**src/rtl/instr_entry_queue.sv**
```systemverilog
`default_nettype none
// +----------------------------------------------------------------------------+
// | Module      : instr_entry_queue                                            |
// | Description : Captures one 16-bit instruction word {codop, addA, addB_LMM, |
// |               addC} per debounced press of the "enter" pushbutton into a   |
// |               small FIFO. The FIFO head goes to the CPU fetch/decode stage |
// |               over a valid/ready handshake. The block also reports         |
// |               occupancy and a sticky overflow flag.                        |
// | Revision    : 1.0 - initial release                                        |
// +----------------------------------------------------------------------------+
// | Ports                                                                      |
// |   clk          in   1   system clock, all logic on posedge                 |
// |   rst_n        in   1   asynchronous active-low reset                      |
// |   KEY          in   4   pushbuttons, active-low                            |
// |                         [0] enter, [1] clear overflow, [3:2] unused        |
// |   codop        in   4   opcode field                                       |
// |   addA         in   4   register A address                                 |
// |   addB_LMM     in   4   register B address or immediate                    |
// |   addC         in   4   destination address                                |
// |   instr_ready  in   1   CPU accepts the head word this cycle               |
// |   instr_valid  out  1   FIFO non-empty, head word valid                    |
// |   instr_data   out  16  head word                                          |
// |   count        out  $clog2(DEPTH+1)  current occupancy                     |
// |   full         out  1   count == DEPTH                                     |
// |   overflow     out  1   sticky: a press was dropped while full             |
// |   last_entered out  16  most recently accepted word                        |
// |                         (only with INSTR_ENTRY_ECHO_EN)                    |
// +----------------------------------------------------------------------------+
// | Optional build macro                                                       |
// |   INSTR_ENTRY_ECHO_EN : adds the last_entered echo port and its register.  |
// +----------------------------------------------------------------------------+
module instr_entry_queue #(
   parameter int DEPTH           = 4,
   parameter int DEBOUNCE_CYCLES = 500000,
   parameter int CNT_W           = $clog2(DEBOUNCE_CYCLES + 1)
) (
   input  logic                       clk,
   input  logic                       rst_n,
   input  logic [3:0]                 KEY,
   input  logic [3:0]                 codop,
   input  logic [3:0]                 addA,
   input  logic [3:0]                 addB_LMM,
   input  logic [3:0]                 addC,
   input  logic                       instr_ready,
   output logic                       instr_valid,
   output logic [15:0]                instr_data,
   output logic [$clog2(DEPTH+1)-1:0] count,
   output logic                       full,
   output logic                       overflow
`ifdef INSTR_ENTRY_ECHO_EN
   ,
   output logic [15:0]                last_entered
`endif
);

   // ------------------------------------------------------------------------
   // Derived constants
   // ------------------------------------------------------------------------
   localparam int PTR_W = (DEPTH > 1) ? $clog2(DEPTH) : 1;
   localparam int OCC_W = $clog2(DEPTH + 1);

   localparam logic [OCC_W-1:0] C_DEPTH   = OCC_W'(DEPTH);
   localparam logic [OCC_W-1:0] C_OCC_ONE = OCC_W'(1);
   localparam logic [PTR_W-1:0] C_PTR_ONE = PTR_W'(1);
   localparam logic [CNT_W-1:0] C_DB_LAST = CNT_W'(DEBOUNCE_CYCLES - 1);
   localparam logic [CNT_W-1:0] C_DB_ONE  = CNT_W'(1);

   // ------------------------------------------------------------------------
   // Debounce state encoding
   // ------------------------------------------------------------------------
   typedef enum logic [1:0] {
      IDLE      = 2'd0,
      ARM_PRESS = 2'd1,
      PRESSED   = 2'd2,
      ARM_REL   = 2'd3
   } db_state_t;

   // ------------------------------------------------------------------------
   // Declarations
   // ------------------------------------------------------------------------
   logic [1:0]       key_meta_q;
   logic [1:0]       key_sync_q;
   logic             key0_sync;
   logic             key1_sync;

   db_state_t        db_state_q, db_state_d;
   logic [CNT_W-1:0] db_cnt_q,   db_cnt_d;
   logic             push;

   logic [15:0]      mem_q [DEPTH];
   logic [PTR_W-1:0] wr_ptr_q, wr_ptr_d;
   logic [PTR_W-1:0] rd_ptr_q, rd_ptr_d;
   logic [OCC_W-1:0] count_q,  count_d;
   logic             overflow_q, overflow_d;

   logic [15:0]      entry_word;
   logic             is_empty;
   logic             is_full;
   logic             pop;
   logic             push_accept;
   logic             push_drop;

   // KEY[3:2] have no function in this block.
   logic             unused_keys;
   assign unused_keys = &KEY[3:2];

   // ------------------------------------------------------------------------
   // Two-flop synchronizers for KEY[1:0]. They reset to 1 because the keys
   // are active-low, so reset looks like "released".
   // ------------------------------------------------------------------------
   always_ff @(posedge clk or negedge rst_n) begin
      if (!rst_n) begin
         key_meta_q <= 2'b11;
         key_sync_q <= 2'b11;
      end else begin
         key_meta_q <= KEY[1:0];
         key_sync_q <= key_meta_q;
      end
   end

   assign key0_sync = key_sync_q[0];
   assign key1_sync = key_sync_q[1];

   // ------------------------------------------------------------------------
   // Debounce FSM for the enter key. One counter serves both the press and
   // the release qualification. The push pulse fires only on the
   // ARM_PRESS -> PRESSED transition, so a long hold still gives one word.
   // ------------------------------------------------------------------------
   always_ff @(posedge clk or negedge rst_n) begin
      if (!rst_n) begin
         db_state_q <= IDLE;
         db_cnt_q   <= '0;
      end else begin
         db_state_q <= db_state_d;
         db_cnt_q   <= db_cnt_d;
      end
   end

   always_comb begin
      db_state_d = db_state_q;
      db_cnt_d   = db_cnt_q;
      push       = 1'b0;
      unique case (db_state_q)
         IDLE: begin
            if (!key0_sync) begin
               db_state_d = ARM_PRESS;
               db_cnt_d   = '0;
            end
         end
         ARM_PRESS: begin
            if (key0_sync) begin
               db_state_d = IDLE;
            end else if (db_cnt_q == C_DB_LAST) begin
               db_state_d = PRESSED;
               push       = 1'b1;
            end else begin
               db_cnt_d = db_cnt_q + C_DB_ONE;
            end
         end
         PRESSED: begin
            if (key0_sync) begin
               db_state_d = ARM_REL;
               db_cnt_d   = '0;
            end
         end
         ARM_REL: begin
            if (!key0_sync) begin
               db_state_d = PRESSED;
            end else if (db_cnt_q == C_DB_LAST) begin
               db_state_d = IDLE;
            end else begin
               db_cnt_d = db_cnt_q + C_DB_ONE;
            end
         end
         default: begin
            db_state_d = IDLE;
            db_cnt_d   = '0;
         end
      endcase
   end

   // ------------------------------------------------------------------------
   // FIFO control
   // ------------------------------------------------------------------------
   assign entry_word = {codop, addA, addB_LMM, addC};
   assign is_empty   = (count_q == '0);
   assign is_full    = (count_q == C_DEPTH);

   // instr_ready is ignored while empty, and a push never bypasses to the head.
   assign pop         = !is_empty && instr_ready;
   // When full, a push is accepted only if the head is leaving this cycle.
   assign push_accept = push && (!is_full || pop);
   assign push_drop   = push && is_full && !pop;

   always_comb begin
      wr_ptr_d = wr_ptr_q;
      rd_ptr_d = rd_ptr_q;
      count_d  = count_q;
      if (push_accept) begin
         wr_ptr_d = wr_ptr_q + C_PTR_ONE;
      end
      if (pop) begin
         rd_ptr_d = rd_ptr_q + C_PTR_ONE;
      end
      unique case ({push_accept, pop})
         2'b10:   count_d = count_q + C_OCC_ONE;
         2'b01:   count_d = count_q - C_OCC_ONE;
         default: count_d = count_q;
      endcase
   end

   // A set event wins over a clear request in the same cycle.
   always_comb begin
      overflow_d = overflow_q;
      if (push_drop) begin
         overflow_d = 1'b1;
      end else if (!key1_sync) begin
         overflow_d = 1'b0;
      end
   end

   always_ff @(posedge clk or negedge rst_n) begin
      if (!rst_n) begin
         wr_ptr_q   <= '0;
         rd_ptr_q   <= '0;
         count_q    <= '0;
         overflow_q <= 1'b0;
      end else begin
         wr_ptr_q   <= wr_ptr_d;
         rd_ptr_q   <= rd_ptr_d;
         count_q    <= count_d;
         overflow_q <= overflow_d;
      end
   end

   // Storage. When the FIFO is full and pops and pushes in the same cycle,
   // wr_ptr equals rd_ptr. The old head is read combinationally before the
   // edge overwrites it, so both transfers are safe.
   always_ff @(posedge clk or negedge rst_n) begin
      if (!rst_n) begin
         for (int i = 0; i < DEPTH; i++) begin
            mem_q[i] <= '0;
         end
      end else if (push_accept) begin
         mem_q[wr_ptr_q] <= entry_word;
      end
   end

`ifdef INSTR_ENTRY_ECHO_EN
   // ------------------------------------------------------------------------
   // Operator echo: follows accepted pushes only.
   // ------------------------------------------------------------------------
   logic [15:0] last_entered_q;

   always_ff @(posedge clk or negedge rst_n) begin
      if (!rst_n) begin
         last_entered_q <= '0;
      end else if (push_accept) begin
         last_entered_q <= entry_word;
      end
   end

   assign last_entered = last_entered_q;
`endif

   // ------------------------------------------------------------------------
   // Outputs. The head is forced to zero while empty, so stale entries left
   // behind by earlier pops are never presented.
   // ------------------------------------------------------------------------
   assign instr_valid = !is_empty;
   assign instr_data  = is_empty ? 16'h0000 : mem_q[rd_ptr_q];
   assign count       = count_q;
   assign full        = is_full;
   assign overflow    = overflow_q;

endmodule
`default_nettype wire

```
**config.mk**
```make
export PLATFORM = ihp-sg13g2
export DESIGN_NAME = instr_entry_queue
export DESIGN_NICKNAME = d
export VERILOG_FILES = /design/src/rtl/instr_entry_queue.sv
export SDC_FILE = /design/constraint.sdc
export NUM_CORES = 1
export LEC_CHECK = 0
export ABC_AREA = 1
export ABC_CLOCK_PERIOD_IN_PS = 1700
export BUFFER_PORTS_ARGS = -buffer_cell sg13g2_buf_4
export CAP_MARGIN = 15
export CORE_MARGIN = 22
export CORE_UTILIZATION = 43
export CTS_CLUSTER_SIZE = 6
export DETAILED_ROUTE_END_ITERATION = 8
export PLACE_DENSITY_LB_ADDON = 0.3
export SLEW_MARGIN = 20
export SYNTH_ARGS = -nofsm -noshare
export SYNTH_HDL_FRONTEND = slang
export SYNTH_SLANG_ARGS = --single-unit
```
**constraint.sdc**
```tcl
create_clock -name clk -period 1.7 [get_ports clk]
set_input_delay 0.085 -clock clk [delete_from_list [all_inputs] [get_ports clk]]
set_output_delay 0.085 -clock clk [all_outputs]
set_load 0.05 [all_outputs]
```
## Word-level counts from Yosys, hierarchy flattened

Index checks and enable logic that the tools add are counted.

| operators by class | value |
|---|---|
| $add $sub $neg | 5 |
| magnitude comparators | 3 |
| equality and inequality tests | 14 |
| mux-type cells | 26 |
| bitwise operators | 2 |
| reduce and logical (&&, ||, !) cells | 14 |

Operator list:

| kind | count |
|---|---|
| two-way mux 19 bit | 5 |
| one-hot mux 19 bit (4 select lines) | 1 |
| bitwise mux 64 bit | 1 |
| two-way mux 16 bit | 4 |
| binary-select mux 16 bit (select 2 bit) | 1 |
| demux 16 bit (select 2 bit) | 1 |
| adder 19 x 1 -> 19 bit (second input constant) | 1 |
| equality test 19 bit (second input constant) | 1 |
| two-way mux 2 bit | 6 |
| inequality test 2 bit (second input constant) | 4 |
| one-hot mux 2 bit (4 select lines) | 1 |
| AND reduction 4 bit | 2 |
| equality test 2 bit (second input constant) | 3 |
| >= comparator 3 bit (second input constant) | 2 |
| inequality test 3 bit (second input constant) | 2 |
| NOT 2 -> 3 bit | 2 |
| one-hot mux 3 bit (2 select lines) | 1 |
| logical AND 1 bit | 5 |
| two-way mux 1 bit | 5 |
| adder 2 x 1 -> 2 bit (second input constant) | 2 |
| equality test 2 x 1 -> 1 bit (second input constant) | 2 |
| adder 3 x 1 -> 3 bit (second input constant) | 1 |
| equality test 3 bit (second input constant) | 1 |
| zero test 1 bit | 3 |
| other kinds (7) | 7 |

| word-level totals | value |
|---|---|
| bits in registers | 97 |
| input port bits | 23 |
| output and inout bits | 22 |
| word-level logic and storage cells | 76 |

## Logic depth before layout (Yosys ltp)

Gate-level depths: netlist of the first run.

| depth | value |
|---|---|
| word-level depth | 7 |
| gate-level depth with buffers | 12 |

## Least setup slack after synthesis of the first run

OpenSTA, ideal clock, no wires.

| timing | value |
|---|---|
| path kind | reg2reg |
| start point | register count_q[2], in the netlist count[2] |
| end point | register mem_q[44] (netlist name) |
| data arrival time | 1,662 ps |
| required time | 1,580 ps |
| slack | -82 ps |
| stages on the path, launching flop included | 11 |
| path buffers | 3 |
| period minus slack after synthesis | 1,782 ps |
| cells stage by stage | dfrbpq_1 -> inv_1 -> nor3_1 -> nand2_1 -> buf_1 -> nor2b_2 -> nand3b_1 -> buf_4 -> buf_8 -> nor2_2 -> a21oi_2 |

| on the way | value |
|---|---|
| elaborated cells between the ends (all ways) | 7 |
| classes of those cells | eq/ne (1); reduce/logical (6) |

RTL lines:

| item | line | source |
|---|---|---|
| start: declaration | 93 | `logic [OCC_W-1:0] count_q, count_d;` |
| start signal: assignment | 231 | `count_q <= count_d;` |
| equality test 3 bit | 187 | `assign is_full = (count_q == C_DEPTH);` |
| via full | 48 | `output logic full,` |
| zero test 1 bit | 192 | `assign push_accept = push && (!is_full \|\| pop);` |
| logical OR 1 bit | 192 |  |
| logical AND 1 bit | 192 |  |
| end signal: indexed assignment | 245 | `mem_q[wr_ptr_q] <= entry_word;` |
| end: declaration | 90 | `logic [15:0] mem_q [DEPTH];` |

The timed path passes the listed nets, and every way through them passes these cells.
A chain may end at the register's enable or synchronous reset.

## Worst setup path after layout of the first run

| timing | value |
|---|---|
| start point | register db_cnt_q[0] |
| end point | register mem_q[5] (netlist name) |

| on the way | value |
|---|---|
| longest elaborated chain between the ends | 5 |

RTL lines:

| item | line | source |
|---|---|---|
| start: declaration | 87 | `logic [CNT_W-1:0] db_cnt_q, db_cnt_d;` |
| start signal: assignment | 135 | `db_cnt_q <= db_cnt_d;` |
| equality test 19 bit | 153 | `end else if (db_cnt_q == C_DB_LAST) begin` |
| two-way mux 1 bit | 153 |  |
| two-way mux 1 bit | 151 | `if (key0_sync) begin` |
| two-way mux 1 bit | 143 | `unique case (db_state_q)` |
| logical AND 1 bit | 192 |  |

No other way between the ends.

==> results of run 1 <==
cells in the final DEF, fill, tap and decap left out, types with 2 or more instances in the layout:
master         instances
buf_16                16
nor2_2                23
nor2_1                48
inv_1                 73
buf_4                 46
o21ai_1               44
dfrbpq_1              97
buf_1                 57
dlygate4sd3_1         19
a21oi_2               16
nand2_1               95
nand2b_1               3
nor2b_1                3
nor3_1                 3
xnor2_1                4
nand4_1               35
buf_2                  4
xor2_1                 2
a22oi_1                2
nand3_1               20
and2_1                 3
a21oi_1               70
nand3b_1               3
nand2_2                5
cell families after synthesis:
group | share of synthesized area
and+or+nand+nor | 0.234
buffers and inverters | 0.0829
xor gates and xnor gates | 0.00971
DFF | 0.530
AOI/OAI and AO/OA | 0.144
power by group:
group / switching [mW] / internal (mW)
combinational: 1.32 / 0.664
clock: 0.711 / 1.44
sequential: 0.0665 / 3.09
total: 2.10 / 5.19
timing repair:
action / 4_1_cts / 5_1_grt
hold endpoints to repair: 68 / 0
resized for setup: 0 / 1
setup endpoints to repair: 0 / 1
hold buffers: 19 / 0
stage by stage:
step / setup WS, ns / utilization / power [mW] / hold slack (ns) / cells
6_report: 0.162 / 0.523 / 7.29 / 0.0901 / 697
5_1_grt: 0.0220 / 0.523 / 7.59 / 0.0931 / 697
4_1_cts: 0.155 / 0.523 / 7.37 / 0.0805 / 697
2_1_floorplan: 0.175 / - / 4.39 / 0.136 / 574
3_5_place_dp: 0.180 / 0.468 / 5.17 / 0.186 / 646
3_3_place_gp: 0.210 / 0.468 / 5.15 / 0.184 / 646
metal layers:
layer | vias up | global-route usage | routed length (um)
Metal1 | 2210 | - | -
Metal2 | 1892 | 0.165 | 8730
Metal3 | 74 | 0.105 | 7680
Metal4 | 0 | 0.000377 | 346
Metal5 | - | 0 | 0
cells in the mapped netlist, drive strengths merged:
master and number:
a21oi 86, a22oi 2, and2 3, and3 1, buf 35, dfrbpq 97, inv 59, nand2 100
nand2b 4, nand3 20, nand3b 3, nand4 35, nor2 71, nor2b 4, nor3 4, o21ai 44
xnor2 4, xor2 2
worst min-delay path by stage:
stage | cells past startpoint | slack, ns | from | to
global route | 4 | 0.09 | instr_ready | rd_ptr_q[0]
CTS | 4 | 0.08 | instr_ready | rd_ptr_q[0]
finish | 4 | 0.09 | instr_ready | rd_ptr_q[0]
detailed placement | 0 | 0.19 | key_meta_q[0] | key_sync_q[0]
global placement | 0 | 0.18 | key_meta_q[0] | key_sync_q[0]
floorplan | 1 | 0.14 | KEY[0] | key_meta_q[0]
state kept, by name (all words and copies together) (netlist names):
register,cells
mem_q,64
key_meta_q,2
db_state_q,2
db_cnt_q,19
wr_ptr_q,2
rd_ptr_q,2
count,3
key_sync_q,2
overflow,1
layout make-up:
class,instances,share of cell area
flip-flops and latches,97,0.439
multi-input cells,383,0.322
repair buffers,126,0.132
clock buffers,17,0.0693
inverters,59,0.0299
clock inverters,15,0.00755
tightest hold or removal path: stages:
cell     delay, ns
buf_4         0.06
inv_1         0.04
nor2_1        0.09
xnor2_1       0.07
==> impl_metrics.toml, run 1 <==
[yosys]
ys_seq_elements = 97
synth_warnings = 1
synthTopCellsByArea = "dfrbpq_1, nand2_1, a21oi_1, o21ai_1, nand4_1"
synth_fp_nets = 597
syn_inst = 574
syn-mean-instance-area_um2 = 15.6
ys_types = 28
synth_top_cell_area_share = 0.530
ys_seq_area_frac = 0.530
yosys.area.top_type = "dfrbpq_1"
synthesis.area_mm2 = 0.00897

[floorplanning]
rows = 38
num_tap_cells = 0
core_mm2 = 0.0207
dieArea_mm2 = 0.0355
io-pin-count = 45
start_util = 0.434
die_height_um = 188
die_x_um = 188

[clocking]
cts_root_buf = "buf_8"
cts_tree = "built"
cts.sinks = 97
clock_latency_ns = 0.30
cts_setup_buffers = 0
htreeDepth = 4
cts_made_buffers = 17
clkTransAtPathRegs_ns = 0.03
clock_path_buffers = 2

[cells_and_area]
nFillCells = 1178
area_growth_pct = 20.6
nets = 707
post_route_cells_drive_above_1_share = 0.165
seqCellArea_mm2 = 0.00475
multi_input_area_mm2 = 0.00348
antenna_cells = 0
design_area_mm2 = 0.0108

[pwr]
cellPowerDensity_mw_per_mm2 = 674
ir_drop_v = 0.0127
p_leak_nw = 685

[worst_setup_path]
crit_slowest_cell = "dfrbpq_1"
path_delay_family = "simple AND/OR/NAND/NOR gates"
crit_path_start = "db_cnt_q[0]"
setup.worst_path.class = "flop to flop"
start_kind = "flop"
crit_end = "mem_q[5]"
critPathMaxFanout = 8
cp.depth = 9
required_ns = 1.88
rr_worst_depth = 9
worst_setup_path_end_kind = "flop"
rr_endpoint = "mem_q[5]"
timing.critical_path.buf_inv = 2
reg2reg_slack_ns = 0.16
worstReg2RegStart = "db_cnt_q[0]"
path_cells = "nand3_1, nor2_2, nand4_1, nor2_1, and2_1, buf_1, buf_1, nand4_1, nand2_1"
critPathMaxStageDelay_ns = 0.20
crit_arrival_ns = 1.72

[routing]
viasPerCell = 5.99
post_drt_wl_per_cell_um = 24.0
wl_um = 16800
drc = 0
drt_iter0_drc = 250
vias = 4176
drt_pre_antenna_iters = 4
ant_nets = 0

[sta]
fin_tns_setup_ns = 0
finalSetupViolations = 0
fin_crit_ns = 1.54
tightest_slew_ns = 0.322
fmax_mhz = 650
finalCritPeriodShare = 0.904
drv_slew = 0
rsz0062_at_grt = "false"
relSlewSlack = 0.872
finClkSkew_ns = 0.00732
drv_fanout = 1
hold_viol_final = 0

[placement]
hpwl_um = 12900
port_buffers = 42
placed_cell_area_mm2 = 0.00967
gp_congestion = 0.531

[global_route]
antenna_found_initial = 0
grt_pass1_wl_um = 27200
grt_pass1_vias = 4255
grt-ovfl-total = 0
gr-usage-all-layers = 0.0660
grt_start_max_net_pins = 17

[job]
drv_cap = 0

[outcome]
status = "complete, but fails checks"
violations = "max-fanout violations"

[min_path]
min_path_type = "input pin to flop"
Power figures use the tool's default switching activity.
==> run 2: changes to the inputs <==
- ABC_AREA: 1 -> unset
- CTS_CLUSTER_DIAMETER: unset -> 100
==> run 2 against run 1 <==
- the run still ends with max-fanout violations unresolved
- utilization is 0.064 points higher
- combinational power down 43%
- final area decreased by 4.5%
- flip-flop and latch count is the same
- die area is 3.0% lower
- first-iteration DRC count decreased by 46%
- routed wire length shrank 17%
- area after synthesis is 3.9% lower
- register-to-register slack got worse by 0.03 ns
- cell count shrank 29%
- maximum frequency shrank 2.0%
- non-clock buffer count down 15
- critical path type unchanged
==> impl_metrics.toml, run 2 <==
[global_route]
grt_start_max_net_pins = 17
grt-ovfl-total = 0
antenna_found_initial = 0
grt_pass1_vias = 3476
gr-usage-all-layers = 0.0574
grt_pass1_wl_um = 22400

[yosys]
synth_fp_nets = 402
ys_types = 36
yosys.area.top_type = "dfrbpq_1"
ys_seq_elements = 97
ys_top_cells_by_count = "dfrbpq_1, mux2_1, o21ai_1, nand2_1, nor2b_1"
syn-mean-instance-area_um2 = 22.7
synth.most_common_cell = "dfrbpq_1"
ys.flop_type = "dfrbpq_1"
synth_top_cell_area_share = 0.551
synth_warnings = 1
synthesis.area_mm2 = 0.00862
synthTopCellsByArea = "dfrbpq_1, mux2_1, mux4_1, o21ai_1, buf_8"
ys_seq_area_frac = 0.551
syn_inst = 379

[pwr]
p_leak_nw = 667
cellPowerDensity_mw_per_mm2 = 631
ir_drop_v = 0.0169

[floorplanning]
die_height_um = 186
rows = 37
dieArea_mm2 = 0.0344
io-pin-count = 45
num_tap_cells = 0
core_mm2 = 0.0197
die_x_um = 186
start_util = 0.437

[sta]
finalCritPeriodShare = 0.923
fin_tns_setup_ns = 0
drv_fanout = 1
whs_ns = 0.0717
tightest_slew_ns = 0.340
finClkSkew_ns = 0.0127
fmax_mhz = 637
finalSetupViolations = 0
rsz0062_at_grt = "false"
relSlewSlack = 0.865
fin_crit_ns = 1.57
hold_viol_final = 0
drv_slew = 0

[routing]
post_drt_wl_per_cell_um = 28.1
vias = 3155
wl_metal3_um = 6310
dr_wl_metal4_um = 103
wl_metal2_um = 7510
viasPerCell = 6.37
drt_pre_antenna_iters = 4
ant_nets = 0
drc = 0
wl_um = 13900
drt_iter0_drc = 135

[worst_setup_path]
required_ns = 1.87
reg2reg_slack_ns = 0.13
critPathMaxFanout = 7
crit_slowest_cell = "dfrbpq_1"
crit_path_start = "db_cnt_q[0]"
rr_endpoint = "mem_q[47]"
critPathMaxStageDelay_ns = 0.24
path_cells = "and4_2, and2_2, and4_1, nand2_2, nor3_2, buf_1, mux2_1"
path_delay_family = "simple AND/OR/NAND/NOR gates"
crit_arrival_ns = 1.74
cp.depth = 7
worstReg2RegStart = "db_cnt_q[0]"
start_kind = "flop"
rr_worst_depth = 7
worst_setup_path_end_kind = "flop"
crit_end = "mem_q[47]"
setup.worst_path.class = "flop to flop"
timing.critical_path.buf_inv = 1

[clocking]
cts_made_buffers = 17
htreeDepth = 4
clock_path_buffers = 2
cts_root_buf = "buf_8"
clock_latency_ns = 0.30
cts_tree = "built"
cts.sinks = 97
clkTransAtPathRegs_ns = 0.03

[placement]
placed_cell_area_mm2 = 0.00919
hpwl_um = 10300
dp_cells = 444
port_buffers = 42
gp_congestion = 0.490

[min_path]
min_path_type = "input pin to flop"
hold_depth = 3

[cells_and_area]
largest_reg_flops = 64
layout_common_cells = "dfrbpq_1, mux2_1, buf_1"
regMostFlops = "mem_q"
design_area_mm2 = 0.0103
nets = 505
antenna_cells = 0
fin_util = 0.524
final_cells = 495
final_common_cell = "dfrbpq_1"
area_growth_pct = 19.9
post_route_cells_drive_above_1_share = 0.152

[outcome]
violations = "max-fanout violations"
status = "complete, but fails checks"

[job]
drv_cap = 0
==> run 2: cell count changes after synthesis, sizes merged, moves of 7 or more <==
cell / change
nand2: -81
nand3: -7
inv: -43
mux2: +65
nor2: -60
a21oi: -73
mux4: +16
buf: -8
nor2b: +14
nand4: -28
o21ai: -21
==> run 2: where the power goes <==
part           internal [mW]  switching, mW
sequential              3.16         0.0838
clock                   1.43          0.699
combinational          0.649          0.492
==> run 2: worst register-to-register path, stage delays in order (launching register included) <==
cell and delay, ns:
dfrbpq_1 0.24, and4_2 0.22, and2_2 0.16, and4_1 0.21, nand2_2 0.11, nor3_2 0.12, buf_1 0.20, mux2_1 0.20
==> run 2: worst min-delay path by stage <==
stage | endpoint | startpoint
3_3_place_gp | key_sync_q[1] | key_meta_q[1]
5_1_grt | count[0] | instr_ready
3_5_place_dp | key_sync_q[1] | key_meta_q[1]
6_report | overflow | instr_ready
2_1_floorplan | key_meta_q[0] | KEY[0]
4_1_cts | count[0] | instr_ready
==> run 2: metal layers <==
layer | up-vias | GRT usage | share of wire
Metal5 | - | 0 | 0
Metal4 | 0 | 0 | 0.0074
Metal3 | 29 | 0.0935 | 0.45
Metal2 | 1457 | 0.141 | 0.54
Metal1 | 1669 | - | -
==> run 2: cell type report <==
cell class / count / area (um2)
Fill cell: 1047 / 9400
Sequential cell: 97 / 4750
Multi-Input combinational cell: 239 / 3370
Timing Repair Buffer: 111 / 1290
Clock buffer: 17 / 749
Inverter: 16 / 87.1
Clock inverter: 15 / 81.6
==> run 2: kinds of logic after synthesis <==
group                     synth area share
AOI/OAI and AO/OA                   0.0499
buffers and inverters               0.0573
DFF                                  0.551
muxes                                0.208
xor gates and xnor gates            0.0101
and+or+nand+nor                      0.124
==> run 2: what timing repair did <==
action | 4_1_cts | 5_1_grt
hold endpoints to repair | 66 | 0
hold buffers | 18 | 0
resized for setup | 0 | 1
setup endpoints to repair | 0 | 9
setup buffers | 0 | 1
==> run 2: stage by stage <==
stage                     worst slack (ns)  total power [mW]
after floorplan                      0.200              4.08
after global placement               0.111              4.39
after detailed placement            0.0963              4.40
after CTS                           0.0857              6.59
after global routing                0.0168              6.72
final                                0.131              6.52
